==> config.mk <==
export PLATFORM = ihp-sg13g2
export DESIGN_NAME = iq_phase_extractor
export DESIGN_NICKNAME = d
export VERILOG_FILES = /design/src/rtl/iq_phase_extractor.sv
export SDC_FILE = /design/constraint.sdc
export NUM_CORES = 2
export LEC_CHECK = 0
export ABC_AREA = 0
export BUFFER_PORTS_ARGS = -buffer_cell sg13g2_buf_2
export CAP_MARGIN = 25
export CORE_MARGIN = 20
export CORE_UTILIZATION = 60
export DETAILED_ROUTE_END_ITERATION = 10
export GPL_TIMING_DRIVEN = 0
export PLACE_DENSITY = 0.77
export SYNTH_ARGS = -nofsm -noshare
export SYNTH_HDL_FRONTEND = slang
export SYNTH_SLANG_ARGS = --single-unit
==> constraint.sdc <==
create_clock -name clk -period 7.5 [get_ports clk]
set_input_delay 1.5 -clock clk [delete_from_list [all_inputs] [get_ports clk]]
set_output_delay 1.5 -clock clk [all_outputs]
set_load 0.03 [all_outputs]
==> src/rtl/iq_phase_extractor.sv <==
// Pipelined CORDIC vectoring core: converts I/Q samples into phase and magnitude,
// then derives the sample-to-sample phase difference and an unwrapped phase.
module iq_phase_extractor #(
  parameter int AMPLITUDE_BITS = 14,
  parameter int PHASE_BITS     = 16,
  parameter int STAGES         = 14,
  parameter int ACCUM_WIDTH    = 32
) (
  input  logic                      clk,
  input  logic                      rst,
  input  logic                      IN_VALID,
  input  logic [AMPLITUDE_BITS-1:0] COS_IN,
  input  logic [AMPLITUDE_BITS-1:0] SINE_IN,
  output logic                      OUT_VALID,
  output logic [PHASE_BITS-1:0]     PHASE_WORD,
  output logic [AMPLITUDE_BITS:0]   MAGNITUDE,
  output logic [PHASE_BITS-1:0]     PHASE_DIFF,
  output logic [ACCUM_WIDTH-1:0]    PHASE_UNWRAPPED
);

  localparam int FRAC = 3;
  localparam int W    = AMPLITUDE_BITS + 2 + FRAC;
  localparam logic [PHASE_BITS-1:0] HALF_TURN = {1'b1, {(PHASE_BITS-1){1'b0}}};
  localparam int ROUND_HALF = 1 << (FRAC - 1);

  // atan(2^-k) in phase LSBs, rounded; series converges quickly for k >= 1.
  function automatic logic [PHASE_BITS-1:0] atan_lsb(input int k);
    real x, x2, term, sum;
    x = 1.0;
    for (int j = 0; j < k; j++) x = x / 2.0;
    if (k == 0) begin
      sum = 0.7853981633974483;
    end else begin
      x2   = x * x;
      term = x;
      sum  = 0.0;
      for (int n = 0; n < 32; n++) begin
        if (n % 2 == 0) sum = sum + term / real'(2 * n + 1);
        else            sum = sum - term / real'(2 * n + 1);
        term = term * x2;
      end
    end
    return PHASE_BITS'($rtoi(sum * (2.0 ** PHASE_BITS) / 6.283185307179586 + 0.5));
  endfunction

  logic signed [AMPLITUDE_BITS:0] cos_ext, sin_ext, cos_rot, sin_rot;
  logic signed [W-1:0]            x_init, y_init;
  logic                           negate, zero_in;

  logic signed [W-1:0]     x_reg  [0:STAGES];
  logic signed [W-1:0]     y_reg  [0:STAGES-1];
  logic [PHASE_BITS-1:0]   z_reg  [0:STAGES];
  logic [STAGES:0]         valid_reg;
  logic [STAGES:0]         zero_reg;

  logic signed [W-1:0]     x_next [0:STAGES-1];
  logic signed [W-1:0]     y_next [0:STAGES-2];
  logic [PHASE_BITS-1:0]   z_next [0:STAGES-1];

  // Left half-plane is folded into the right by a 180 degree rotation.
  assign negate  = COS_IN[AMPLITUDE_BITS-1];
  assign zero_in = (COS_IN == '0) && (SINE_IN == '0);
  assign cos_ext = {COS_IN[AMPLITUDE_BITS-1], COS_IN};
  assign sin_ext = {SINE_IN[AMPLITUDE_BITS-1], SINE_IN};
  assign cos_rot = negate ? -cos_ext : cos_ext;
  assign sin_rot = negate ? -sin_ext : sin_ext;
  assign x_init  = {cos_rot[AMPLITUDE_BITS], cos_rot, {FRAC{1'b0}}};
  assign y_init  = {sin_rot[AMPLITUDE_BITS], sin_rot, {FRAC{1'b0}}};

  generate
    for (genvar gi = 0; gi < STAGES; gi++) begin : g_iter
      localparam logic [PHASE_BITS-1:0] ANGLE = atan_lsb(gi);
      logic y_neg;
      assign y_neg       = y_reg[gi][W-1];
      assign x_next[gi]  = y_neg ? x_reg[gi] - (y_reg[gi] >>> gi) : x_reg[gi] + (y_reg[gi] >>> gi);
      assign z_next[gi]  = y_neg ? z_reg[gi] - ANGLE : z_reg[gi] + ANGLE;
      // The last iteration's Q is not needed downstream.
      if (gi < STAGES - 1) begin : g_y
        assign y_next[gi] = y_neg ? y_reg[gi] + (x_reg[gi] >>> gi) : y_reg[gi] - (x_reg[gi] >>> gi);
      end
    end
  endgenerate

  always_ff @(posedge clk) begin
    if (rst) valid_reg <= '0;
    else     valid_reg <= {valid_reg[STAGES-1:0], IN_VALID};
    zero_reg <= {zero_reg[STAGES-1:0], zero_in};
    x_reg[0] <= x_init;
    y_reg[0] <= y_init;
    z_reg[0] <= negate ? HALF_TURN : '0;
    for (int k = 0; k < STAGES; k++) begin
      x_reg[k+1] <= x_next[k];
      z_reg[k+1] <= z_next[k];
      if (k < STAGES - 1) y_reg[k+1] <= y_next[k];
    end
  end

  logic signed [W-1:0]         x_last;
  logic signed [W:0]           x_round, mag_int;
  logic [AMPLITUDE_BITS:0]     mag_sat;
  logic [PHASE_BITS-1:0]       phase_final, diff;
  logic                        first_reg;

  assign x_last      = x_reg[STAGES];
  assign x_round     = $signed({x_last[W-1], x_last}) + $signed((W+1)'(ROUND_HALF));
  assign mag_int     = x_round >>> FRAC;
  assign phase_final = zero_reg[STAGES] ? '0 : z_reg[STAGES];
  assign diff        = phase_final - PHASE_WORD;

  always_comb begin
    mag_sat = mag_int[AMPLITUDE_BITS:0];
    if (zero_reg[STAGES] || mag_int[W])         mag_sat = '0;
    else if (|mag_int[W-1:AMPLITUDE_BITS+1])    mag_sat = '1;
  end

  always_ff @(posedge clk) begin
    if (rst) begin
      OUT_VALID       <= 1'b0;
      PHASE_WORD      <= '0;
      MAGNITUDE       <= '0;
      PHASE_DIFF      <= '0;
      PHASE_UNWRAPPED <= '0;
      first_reg       <= 1'b1;
    end else begin
      OUT_VALID <= valid_reg[STAGES];
      if (valid_reg[STAGES]) begin
        PHASE_WORD <= phase_final;
        MAGNITUDE  <= mag_sat;
        if (first_reg) begin
          PHASE_DIFF      <= '0;
          PHASE_UNWRAPPED <= {{(ACCUM_WIDTH-PHASE_BITS){1'b0}}, phase_final};
          first_reg       <= 1'b0;
        end else begin
          PHASE_DIFF      <= diff;
          PHASE_UNWRAPPED <= PHASE_UNWRAPPED + {{(ACCUM_WIDTH-PHASE_BITS){diff[PHASE_BITS-1]}}, diff};
        end
      end
    end
  end

endmodule

==> summary.txt <==
Yosys
  • Gate Count Post-Synth: 6786
  • Yosys top cell area share: slightly below 40%
  • Top FF cell, synth: dfrbpq_1
  • Ys Warns: 2
  • Post-synth top area cell: dfrbpq_1
  • Yosys reg bits: just over 800
  • Area contributors post-synth: dfrbpq_1 (40%), xnor2_1 (14%), buf_1 (5.1%), nor2_1 (4.1%), a21oi_1 (3.9%)
  • Syn avg cell area: roughly 15 sq um
  • Sequential cell area fraction in the yosys report: a little under 40%
  • Count leader, synth: xnor2_1
  • Distinct cells, synth: 41
  • Synth top cells by count: xnor2_1 (973), dfrbpq_1 (808), buf_1 (702)
  • Syn Std Cell Area: 99700 sq um

Detailed routing
  • Metal3 wire length: about 61000 um
  • DRC viols: 0
  • Router iterations before antenna repair: 7
  • ANT nets after route: 0
  • Number of DRC markers in iteration 0: 3199
  • WL Metal4: approximately 12000 um
  • Via count: roughly 46000
  • Routed len/inst: 21.9 um
  • DR vias/cell: 5.78
  • Wl on Metal2: 102000 um
  • Wirelength, routed: 175000 um

Critical path
  • Setup CP Type: flip-flop to flip-flop
  • Worst EP arrival: 4210 ps
  • Critical path required time: about 7700 ps
  • CP top delay family: simple AND/OR/NAND/NOR gates
  • Most frequent CP cell: buf_8
  • Slowest library cell on the worst path: nor3_1
  • CP Buf/Inv Count: 10
  • CP Max Fanout: 8
  • Crit. End Element: flip-flop
  • CP max stage delay: about 300 ps
  • Startpoint Class: flip-flop

Floorplan
  • Die Y: around 450 um
  • DIE AREA: 200000 sq um
  • Tap cells: 0
  • Starting Density: roughly three fifths
  • Core ar.: 165000 sq um
  • Row count: 107
  • Chip Width: 448 um
  • # IOs: roughly 110

STA
  • Post-route minimum period: 3990 ps
  • Fmax: around 250 MHz
  • Final setup vio count: 0
  • Final period utilization: 53.2%
  • Pins over their fanout limit: 1
  • Post-route setup slack: 3510 ps
  • Setup Skew: ~13 ps
  • Max-Slew Margin vs Limit: 83.0%
  • Final-report hold violation count: 0
  • Total Negative Setup Slacks: 0 ps
  • Slew Viols, Final: 0
  • RSZ-0062 raised after global routing: false
  • Least-Margin Pin Slew: 425 ps

Place
  • Port bufs: about 110
  • Placed insts: 7868
  • Routability congestion estimate from global placement: about 0.5
  • HPWL Detailed: 140000 um
  • DP Worst Slack: 3590 ps

Global routing
  • Total track usage: 11.0%
  • Largest net degree at the start of global routing: 17
  • First-pass GRT wire length: 275000 um
  • GRT Residual Overflow: 0
  • Initial antenna violation count: 3
  • Vias in the first global route: 42600

Min path
  • Hold Crit Class: flip-flop to flip-flop

Clocking
  • Clk slew on worst S/H paths: approximately 20 ps
  • H-tree depth: 4
  • CTS Buffer Depth: 3
  • CTS tree: done
  • Hold Buf Count CTS: 0
  • Setup bufs post-CTS: 0
  • Number of CTS-inserted buffers: 118
  • Clock sinks: 808
  • Skew-Pair Late Insertion Delay: 360 ps
  • Cts repair resizes: 0
  • Clock root buffer: buf_16

Cells and area
  • Nets: 8019
  • Layout cell share with drive strength beyond 1: 5.54%
  • Area Growth Syn to Fin: 13.9%
  • Antenna cells: 0
  • Final non-filler cell total: 7997
  • Max reg flops: 272

Run status
  • Status: finished with violations
  • Failing checks: max-fanout violations

Flow run
  • Max_cap viols: 0
==> final cells by class <==
type / instances / area, sq um
multi-input cells: 4827 / 51400
plain buffers: 864 / 7090
clock buffers: 129 / 5850
repair buffers: 275 / 2190
inverters: 285 / 1560
fillers: 7930 / 51000
tie cells: 809 / 5870
flip-flops and latches: 808 / 39600
==> per-stage QoR <==
stage | utilization (%) | area [sq um] | hold slack, ps
6_report | 69.0 | 114000 | 186
5_1_grt | 69.0 | 114000 | 190
2_1_floorplan | - | 106000 | 184
3_3_place_gp | 64.7 | 107000 | 186
4_1_cts | 69.0 | 114000 | 172
3_5_place_dp | 65.4 | 108000 | 185
==> worst paths after layout <==
kind	startpoint	end	slack [ps]	depth (start not counted)
max	zero_reg[14]$_DFF_P_	PHASE_UNWRAPPED[19]$_SDFFE_PP0P_	3510	25
min	zero_reg[11]$_DFF_P_	zero_reg[12]$_DFF_P_	190	0
max reg2reg	zero_reg[14]$_DFF_P_	PHASE_UNWRAPPED[19]$_SDFFE_PP0P_	3510	25
min reg2reg	zero_reg[11]$_DFF_P_	zero_reg[12]$_DFF_P_	190	0
==> cell usage in the layout (no fill, tap or decap), types with 205 or more instances in the layout <==
cell type	n
a21oi_1	428
buf_2	211
dfrbpq_1	808
xor2_1	246
buf_1	869
xnor2_1	973
inv_1	282
nand2_1	424
o21ai_1	412
nor2_1	567
nand2b_1	205
tiehi	808
==> per-layer routing <==
layer | share of wire, % | GRT usage [%] | vias to the layer above
Metal1 | - | - | 24200
Metal2 | 58 | 31.3 | 20200
Metal3 | 35 | 13.9 | 1747
Metal4 | 6.9 | 0.613 | 8
Metal5 | 0.012 | 0 | -
==> kinds of logic (layout without fill, tap and decap cells) <==
family	count (synthesis)	in the layout	share of synthesized area, %
and+or+nand+nor	2352	2352	20.8
AOI/OAI and AO/OA	1212	1212	12.3
xor gates and xnor gates	1219	1219	17.8
buffers and inverters	1149	1553	8.67
other	2	809	0.0146
muxes	44	44	0.801
DFF	808	808	39.7
Power is left out: the tool's default activity adds up to more than one toggle a clock period on the data nets, which glitch-free logic cannot reach.
